===== src/rtl/signed_bcd_converter_if.sv =====
// Handshake and result bus between the product source and the signed BCD converter.
// The master drives start/Result; the slave returns the sign, magnitude and packed BCD.
interface signed_bcd_converter_if #(
    parameter int WIDTH  = 16,
    parameter int DIGITS = 5
);
    logic                  start;
    logic [WIDTH-1:0]      Result;
    logic                  SignValue;
    logic [WIDTH-1:0]      Value;
    logic [4*DIGITS-1:0]   Bcd;
    logic                  busy;
    logic                  done;

    modport master (
        output start, Result,
        input  SignValue, Value, Bcd, busy, done
    );

    modport slave (
        input  start, Result,
        output SignValue, Value, Bcd, busy, done
    );
endinterface


===== src/rtl/signed_bcd_converter.sv =====
// Captures a signed product, splits sign/magnitude and converts the magnitude to packed BCD
// with a one-bit-per-clock double-dabble loop. Displayed outputs change only on completion.
module signed_bcd_converter #(
    parameter int WIDTH  = 16,
    parameter int DIGITS = 5
) (
    input  logic                 clk,
    input  logic                 reset,
    signed_bcd_converter_if.slave bus
);
    localparam int CW = $clog2(WIDTH + 1);

    typedef enum logic [1:0] {IDLE, SHIFT, DONE} state_t;

    state_t                state_reg;
    logic [CW-1:0]         cnt_reg;
    logic [WIDTH-1:0]      bin_reg;
    logic [4*DIGITS-1:0]   scratch_reg;
    logic                  sign_reg;
    logic [WIDTH-1:0]      mag_reg;
    logic                  sign_out_reg;
    logic [WIDTH-1:0]      value_out_reg;
    logic [4*DIGITS-1:0]   bcd_out_reg;
    logic                  busy_reg;
    logic                  done_reg;

    logic                  result_neg;
    logic [WIDTH-1:0]      result_mag;
    logic [4*DIGITS-1:0]   scratch_adj;

    assign result_neg = bus.Result[WIDTH-1];
    // The most-negative value negates to itself, which as unsigned is exactly 2^(WIDTH-1).
    assign result_mag = result_neg ? ((~bus.Result) + {{(WIDTH-1){1'b0}}, 1'b1})
                                   : bus.Result;

    genvar gi;
    generate
        for (gi = 0; gi < DIGITS; gi++) begin : g_add3
            assign scratch_adj[gi*4 +: 4] = (scratch_reg[gi*4 +: 4] >= 4'd5)
                                          ? scratch_reg[gi*4 +: 4] + 4'd3
                                          : scratch_reg[gi*4 +: 4];
        end
    endgenerate

    always_ff @(posedge clk) begin
        if (reset) begin
            state_reg     <= IDLE;
            cnt_reg       <= '0;
            bin_reg       <= '0;
            scratch_reg   <= '0;
            sign_reg      <= 1'b0;
            mag_reg       <= '0;
            sign_out_reg  <= 1'b0;
            value_out_reg <= '0;
            bcd_out_reg   <= '0;
            busy_reg      <= 1'b0;
            done_reg      <= 1'b0;
        end else begin
            done_reg <= 1'b0;
            case (state_reg)
                IDLE: begin
                    // busy drops one cycle after IDLE is re-entered, so it spans the done cycle.
                    busy_reg <= bus.start;
                    if (bus.start) begin
                        sign_reg    <= result_neg;
                        mag_reg     <= result_mag;
                        bin_reg     <= result_mag;
                        scratch_reg <= '0;
                        cnt_reg     <= CW'(WIDTH);
                        state_reg   <= SHIFT;
                    end
                end
                SHIFT: begin
                    busy_reg <= 1'b1;
                    {scratch_reg, bin_reg} <= {scratch_adj[4*DIGITS-2:0], bin_reg, 1'b0};
                    cnt_reg <= cnt_reg - CW'(1);
                    if (cnt_reg == CW'(1)) begin
                        state_reg <= DONE;
                    end
                end
                DONE: begin
                    busy_reg      <= 1'b1;
                    bcd_out_reg   <= scratch_reg;
                    sign_out_reg  <= sign_reg;
                    value_out_reg <= mag_reg;
                    done_reg      <= 1'b1;
                    state_reg     <= IDLE;
                end
                default: begin
                    state_reg <= IDLE;
                end
            endcase
        end
    end

    assign bus.SignValue = sign_out_reg;
    assign bus.Value     = value_out_reg;
    assign bus.Bcd       = bcd_out_reg;
    assign bus.busy      = busy_reg;
    assign bus.done      = done_reg;
endmodule


===== src/flat_wrapper.sv =====
// flat-port wrapper written by rule: the top's interface ports become plain ports
module signed_bcd_converter_flat 
#(
    parameter int WIDTH  = 16,
    parameter int DIGITS = 5
)
  (clk, reset, bus_start, bus_Result, bus_SignValue, bus_Value, bus_Bcd, bus_busy, bus_done);
  signed_bcd_converter_if #(.WIDTH(WIDTH), .DIGITS(DIGITS)) bus_i ();
  input  logic clk;
  input  logic reset;
  input wire logic [$bits(bus_i.start)-1:0] bus_start;
  input wire logic [$bits(bus_i.Result)-1:0] bus_Result;
  output wire logic [$bits(bus_i.SignValue)-1:0] bus_SignValue;
  output wire logic [$bits(bus_i.Value)-1:0] bus_Value;
  output wire logic [$bits(bus_i.Bcd)-1:0] bus_Bcd;
  output wire logic [$bits(bus_i.busy)-1:0] bus_busy;
  output wire logic [$bits(bus_i.done)-1:0] bus_done;
  assign bus_i.start = bus_start;
  assign bus_i.Result = bus_Result;
  assign bus_SignValue = bus_i.SignValue;
  assign bus_Value = bus_i.Value;
  assign bus_Bcd = bus_i.Bcd;
  assign bus_busy = bus_i.busy;
  assign bus_done = bus_i.done;
  signed_bcd_converter #(.WIDTH(WIDTH), .DIGITS(DIGITS)) u_core (.clk(clk), .reset(reset), .bus(bus_i));
endmodule

===== config.mk =====
export PLATFORM = ihp-sg13g2
export DESIGN_NAME = signed_bcd_converter_flat
export DESIGN_NICKNAME = d
export VERILOG_FILES = /design/src/rtl/signed_bcd_converter_if.sv /design/src/rtl/signed_bcd_converter.sv /design/src/flat_wrapper.sv
export SDC_FILE = /design/constraint.sdc
export NUM_CORES = 1
export LEC_CHECK = 0
export ABC_CLOCK_PERIOD_IN_PS = 990
export BUFFER_PORTS_ARGS = -buffer_cell sg13g2_buf_4
export CAP_MARGIN = 15
export CORE_AREA = 20 20 174 139
export CTS_CLUSTER_DIAMETER = 50
export DETAILED_ROUTE_END_ITERATION = 10
export DIE_AREA = 0 0 194 159
export PLACE_DENSITY = 0.76
export SYNTH_ARGS = -nofsm -noshare
export SYNTH_HDL_FRONTEND = slang
export SYNTH_SLANG_ARGS = --single-unit
export TNS_END_PERCENT = 1

===== constraint.sdc =====
create_clock -name clk -period 0.99 [get_ports clk]
set_input_delay 0.099 -clock clk [delete_from_list [all_inputs] [get_ports clk]]
set_output_delay 0.099 -clock clk [all_outputs]
set_load 0.005 [all_outputs]

==> run_results.csv, run 1 <==
group,metric,value,unit
yosys,avgSynthCellArea,15.66,um^2
status,violations,"fanout limit, setup timing",
sta,period_minus_slack,1017,ps
setup_path,reg2reg_depth,6,
finish,drive_gt1_frac,0.1715,
sta,grt_setup_unrepaired,"true",
sta,fin_skew,7.479,ps
worst_hold_path,hp-class,"in2reg",
global_route,grt_max_degree,17,
route,drtPass1Iterations,5,
placed_design,hpwl,15.35,mm
sta,setup_viol,6,
route,highest_layer,"Metal4",
clock_network,clk_pin_slew,30,ps
global_route,first_global_vias,4938,
global_route,grt_pass1_wl,31.16,mm
yosys,yosys_warnings,1,
placed_design,place_congestion,0.4739,
floorplan,taps,0,
finish,multi_input_area,0.003974,mm^2
finish,syn_to_final_growth,33.48,%
sta,fmax,983.6,MHz
worst_hold_path,min_path_cells,3,
clock_network,root_buffer,"buf_8",
job,drv.max_cap_violation_count,0,
sta,period_share,1.027,
power,power.density,809.7,mW/mm^2
yosys,syn_area,0.009273,mm^2
finish,utilization,0.7106,
global_route,grt.overflow.total,0,
yosys,synth_most_common_cell,"nand2_1",
setup_path,start_kind,"register",
power,p_sw,1.702,mW
setup_path,required,1160,ps
yosys,synth.top_cell.area_share,0.5230,
sta,worstMarginPinSlew,228.6,ps
clock_network,clk_latency,300,ps
sta,hold_viol,0,
placed_design,port_buffers,57,
finish,fin_nets,842,
yosys,ys_ff_latch,99,
setup_path,critPathCaptureType,"register",
sta,fanout_violations,1,
floorplan,io_pins,58,
floorplan,die_h,159,um
route,wl_metal2,10.35,mm
yosys,seq_area_frac_synth,0.5230,
power,swShare,0.1698,
yosys,synth_area_leaders,"dfrbpq_1 52%, nand2_1 9.2%, a21oi_1 8.6%",
yosys,synth.largest_area_cell,"dfrbpq_1",
clock_network,cts_buffers,17,
yosys,ys_top_cells_by_count,"118 x nand2_1, 99 x dfrbpq_1, 88 x a21oi_1",
clock_network,hold_buffers,0,
setup_path,crit_arrival,1190,ps
power,p_seq_frac,0.563,
finish,nFillCells,789,
clock_network,cts.path.max_buffers,2,
status,status,"complete, but fails checks",
floorplan,start_util,0.5324,
power,clock_power_share,0.368,
floorplan,row_count,30,
power,ir_drop,0.01668,V
yosys,synthCells,592,
route,final_antenna_net_count,0,
route,wl_metal4,605,um
yosys,ys_types,32,
route,drc,0,
route,wl_metal3,8.617,mm
finish,seqCellArea,0.004854,mm^2
setup_path,cp_max_fo,8,
power,internal-power,8.321,mW
floorplan,dieArea,0.03085,mm^2
floorplan,die_w,194,um
clock_network,h-tree-depth,4,
global_route,grtUsageTotal,0.08666,
clock_network,cts_tree,"done",
clock_network,cts_num_sinks,99,
setup_path,path_class,"reg2reg",
sta,whs,49.32,ps
route,wirelength,19.57,mm
finish,diodes,0,
route,first_iter_violations,287,
sta,slew_headroom,0.9088,
power,combinationalPowerShare,0.069,
sta,postLayoutSetupSlackWorst,-26.62,ps
global_route,antenna_found_initial,0,
route,dr_total_vias,4785,
yosys,synth_flop_cell,"dfrbpq_1",
route,avgRoutedWirePerCell,23.47,um
power,p_leak,405.6,nW
sta,final_max_slew_viol_count,0,
floorplan,core,0.01742,mm^2
route,vias_per_cell,5.737,
-- metrics by stage --
step,worst slack (ps),instance area [um^2],instances,power (mW),setup TNS [ps]
final,-26.62,12380,834,10.02,-86.42
after global routing,-83.38,12380,834,10.29,-1171
after CTS,-31.31,12280,833,10.03,-526.5
after detailed placement,-89.11,11400,801,6.321,-1384
after global placement,-41.75,11400,801,6.297,-158.0
after floorplan,-10.73,9986,690,6.028,-32.97
-- layer usage --
layer | up-vias | track usage
Metal5 | - | 0
Metal2 | 2151 | 0.2124
Metal3 | 139 | 0.1400
Metal4 | 0 | 0.0008467
Metal1 | 2495 | -
-- logic make-up (layout without fill, tap and decap cells) --
group / after synthesis / count (layout) / synth area share
AND/OR/NAND/NOR: 249 / 249 / 0.2315
AO/OA/AOI/OAI: 161 / 161 / 0.1670
flip-flops: 99 / 99 / 0.5230
buffers and inverters: 69 / 213 / 0.05655
XOR/XNOR: 11 / 11 / 0.01722
multiplexers: 2 / 2 / 0.003913
other: 1 / 99 / 0.0007827
-- placed cells by master (no fill, tap or decap), drive strengths merged, types with 5 or more instances in the layout --
master  count
nor2       30
a21o       12
tiehi      99
and2        5
or2         7
a21oi      88
nor2b       5
a22oi      13
inv        26
nand2     118
buf       187
nor3       19
nand3      15
nor4       17
dfrbpq     99
o21ai      44
nand4      12
xnor2       9
nand2b      8
-- worst paths after layout --
path,from,to,slack [ps]
worst max-delay path,u_core.state_reg[1]$_SDFFE_PP0P_,u_core.mag_reg[7]$_SDFFE_PP0P_,-30
worst min-delay path,bus_Result[13],u_core.bin_reg[13]$_SDFFE_PP0P_,50
worst max register to register,u_core.state_reg[1]$_SDFFE_PP0P_,u_core.mag_reg[7]$_SDFFE_PP0P_,-30
worst min register to register,u_core.mag_reg[2]$_SDFFE_PP0P_,u_core.mag_reg[2]$_SDFFE_PP0P_,290
-- cell type report --
class	instances	area share
flip-flops and latches	99	0.3921
multi-input cells	423	0.3210
repair buffers	170	0.1566
clock buffers	17	0.06054
tie cells	99	0.05805
inverters	13	0.006010
clock inverters	13	0.005717
-- critical path, stage by stage, from the launching register on --
cell,delay (ps)
dfrbpq_2,190
nand2b_2,160
buf_2,110
nor3_2,120
buf_8,120
nand3_1,120
nand4_1,70
-- timing repair --
item                       CTS  global route
pin swaps                    0             6
gates resized for setup      7            24
setup buffers                2             1
cloned                       0             0
setup endpoints to repair   40            91
-- power by group through the flow --
| stage | Combinational [mW] | Clock [mW] | Sequential, mW |
|---|---|---|---|
| final | 0.695 | 3.69 | 5.64 |
| after global routing | 0.756 | 3.89 | 5.64 |
| after global placement | 0.618 | 0 | 5.68 |
| after floorplan | 0.367 | 0 | 5.66 |
| after detailed placement | 0.639 | 0 | 5.68 |
| after CTS | 0.656 | 3.74 | 5.63 |
No activity file was read; power rests on OpenSTA's default activity.
==> run 2, diff against run 1 <==
--- a/config.mk
+++ b/config.mk
@@ -13,6 +13,7 @@
 export DETAILED_ROUTE_END_ITERATION = 10
 export DIE_AREA = 0 0 194 159
 export PLACE_DENSITY = 0.76
+export RECOVER_POWER = 50
 export SYNTH_ARGS = -nofsm -noshare
 export SYNTH_HDL_FRONTEND = slang
 export SYNTH_SLANG_ARGS = --single-unit
==> run_results.csv, run 2 (same netlist as run 1, synthesis figures left out) <==
group,metric,value,unit
status,status,"complete, but fails checks",
status,violations,"fanout limit, setup timing",
clock_network,h-tree-depth,4,
global_route,grt.overflow.total,0,
sta,period_share,1.036,
finish,mostFrequentLayoutCells,"115 x nand2_1, 99 x tiehi, 97 x dfrbpq_1",
sta,setup_tns,-127.1,ps
route,vias_per_cell,5.769,
floorplan,dieArea,0.03085,mm^2
setup_path,start_kind,"register",
clock_network,hold_buffers,0,
sta,grt_setup_unrepaired,"true",
sta,fin_skew,7.624,ps
setup_path,critPathCaptureType,"register",
clock_network,cts.path.max_buffers,2,
route,avgRoutedWirePerCell,23.42,um
global_route,first_global_vias,4938,
sta,final_max_slew_viol_count,0,
sta,period_minus_slack,1025,ps
sta,postLayoutSetupSlackWorst,-35.44,ps
route,drtPass1Iterations,4,
route,drc,0,
floorplan,die_h,159,um
setup_path,slowest_delay,190,ps
clock_network,root_buffer,"buf_8",
global_route,grtUsageTotal,0.08666,
setup_path,required,1160,ps
setup_path,path_class,"reg2reg",
setup_path,regToRegSetupSlack,-40,ps
setup_path,critPathSlowestCell,"dfrbpq_2",
placed_design,place_congestion,0.4739,
sta,hold_viol,0,
sta,fanout_violations,1,
clock_network,cts_buffers,17,
global_route,grt_pass1_wl,31.16,mm
route,wirelength,19.53,mm
finish,syn_to_final_growth,33.40,%
clock_network,clk_latency,300,ps
floorplan,taps,0,
global_route,antenna_found_initial,0,
floorplan,core,0.01742,mm^2
setup_path,cp_max_fo,8,
worst_hold_path,hp-class,"in2reg",
placed_design,place_ws,-89.11,ps
clock_network,cts_num_sinks,99,
clock_network,clk_pin_slew,30,ps
power,p_leak,398.8,nW
sta,fmax,975.2,MHz
finish,diodes,0,
power,power.density,809.8,mW/mm^2
sta,worstMarginPinSlew,217.6,ps
setup_path,crit_chain,"nand2b_2, buf_2, nor3_2, buf_8, nand3_1, nand4_1",
floorplan,row_count,30,
global_route,grt_max_degree,17,
route,final_antenna_net_count,0,
power,ir_drop,0.01681,V
floorplan,start_util,0.5324,
route,first_iter_violations,319,
floorplan,io_pins,58,
route,dr_total_vias,4811,
finish,nFillCells,790,
finish,drive_gt1_frac,0.1247,
setup_path,crit_arrival,1200,ps
floorplan,die_w,194,um
clock_network,cts_tree,"done",
sta,setup_viol,6,
sta,slew_headroom,0.9132,
placed_design,hpwl,15.35,mm
finish,fin_nets,842,
finish,layout_commonest_cell,"nand2_1",
placed_design,port_buffers,57,
job,drv.max_cap_violation_count,0,
run 2: repair_timing:
action                                  in CTS  in global routing
endpoints found under the setup margin      40                 91
resized for setup                            7                 24
pin swaps                                    0                  6
endpoints found under the hold margin        0                  0
setup buffers                                2                  1
run 2: cell type report:
cell class                      count  area [um^2]  area share
Timing Repair Buffer              170         1931      0.1561
Inverter                           13        74.39    0.006013
Tie cell                           99        718.5     0.05808
Clock buffer                       17        749.3     0.06057
Clock inverter                     13        70.76    0.005720
Multi-Input combinational cell    423         3974      0.3212
Sequential cell                    99         4854      0.3923
run 2: where the power goes:
| part | switching (mW) | internal [mW] |
|---|---|---|
| Clock | 1.23 | 2.46 |
| Sequential | 0.0568 | 5.58 |
| Combinational | 0.412 | 0.281 |
| Total | 1.70 | 8.32 |
run 2: per-layer routing:
layer   share of wire  wire (um)  track usage
Metal3           0.44       8593       0.1400
Metal4          0.031        612    0.0008467
Metal2           0.53      10330       0.2124
Metal5              0          0            0
run 2: final timing paths:
kind | startpoint | endpoint | depth (start not counted)
max | u_core.state_reg[1]$_SDFFE_PP0P_ | u_core.mag_reg[7]$_SDFFE_PP0P_ | 6
min | bus_Result[13] | u_core.bin_reg[13]$_SDFFE_PP0P_ | 3
max reg2reg | u_core.state_reg[1]$_SDFFE_PP0P_ | u_core.mag_reg[7]$_SDFFE_PP0P_ | 6
min reg2reg | u_core.bus.SignValue$_SDFFE_PP0P_ | u_core.bus.SignValue$_SDFFE_PP0P_ | 2
run 2: critical path, delay by kind of cell, from the launching register on:
family | cells | cell delay [ps]
and+or+nand+nor | 4 | 480
buffers and inverters | 2 | 230
DFF | 1 | 190
run 2: stage by stage:
| stage | cell area, um^2 | std cells | util | hold WS (ps) | total power, mW |
|---|---|---|---|---|---|
| 2_1_floorplan | 9986 | 690 | - | 254.1 | 6.028 |
| 3_3_place_gp | 11400 | 801 | 0.6547 | 280.3 | 6.297 |
| 3_5_place_dp | 11400 | 801 | 0.6547 | 282.9 | 6.321 |
| 4_1_cts | 12280 | 833 | 0.7052 | 38.01 | 10.03 |
| 5_1_grt | 12370 | 834 | 0.7102 | 40.49 | 10.28 |
| 6_report | 12370 | 834 | 0.7102 | 48.30 | 10.02 |
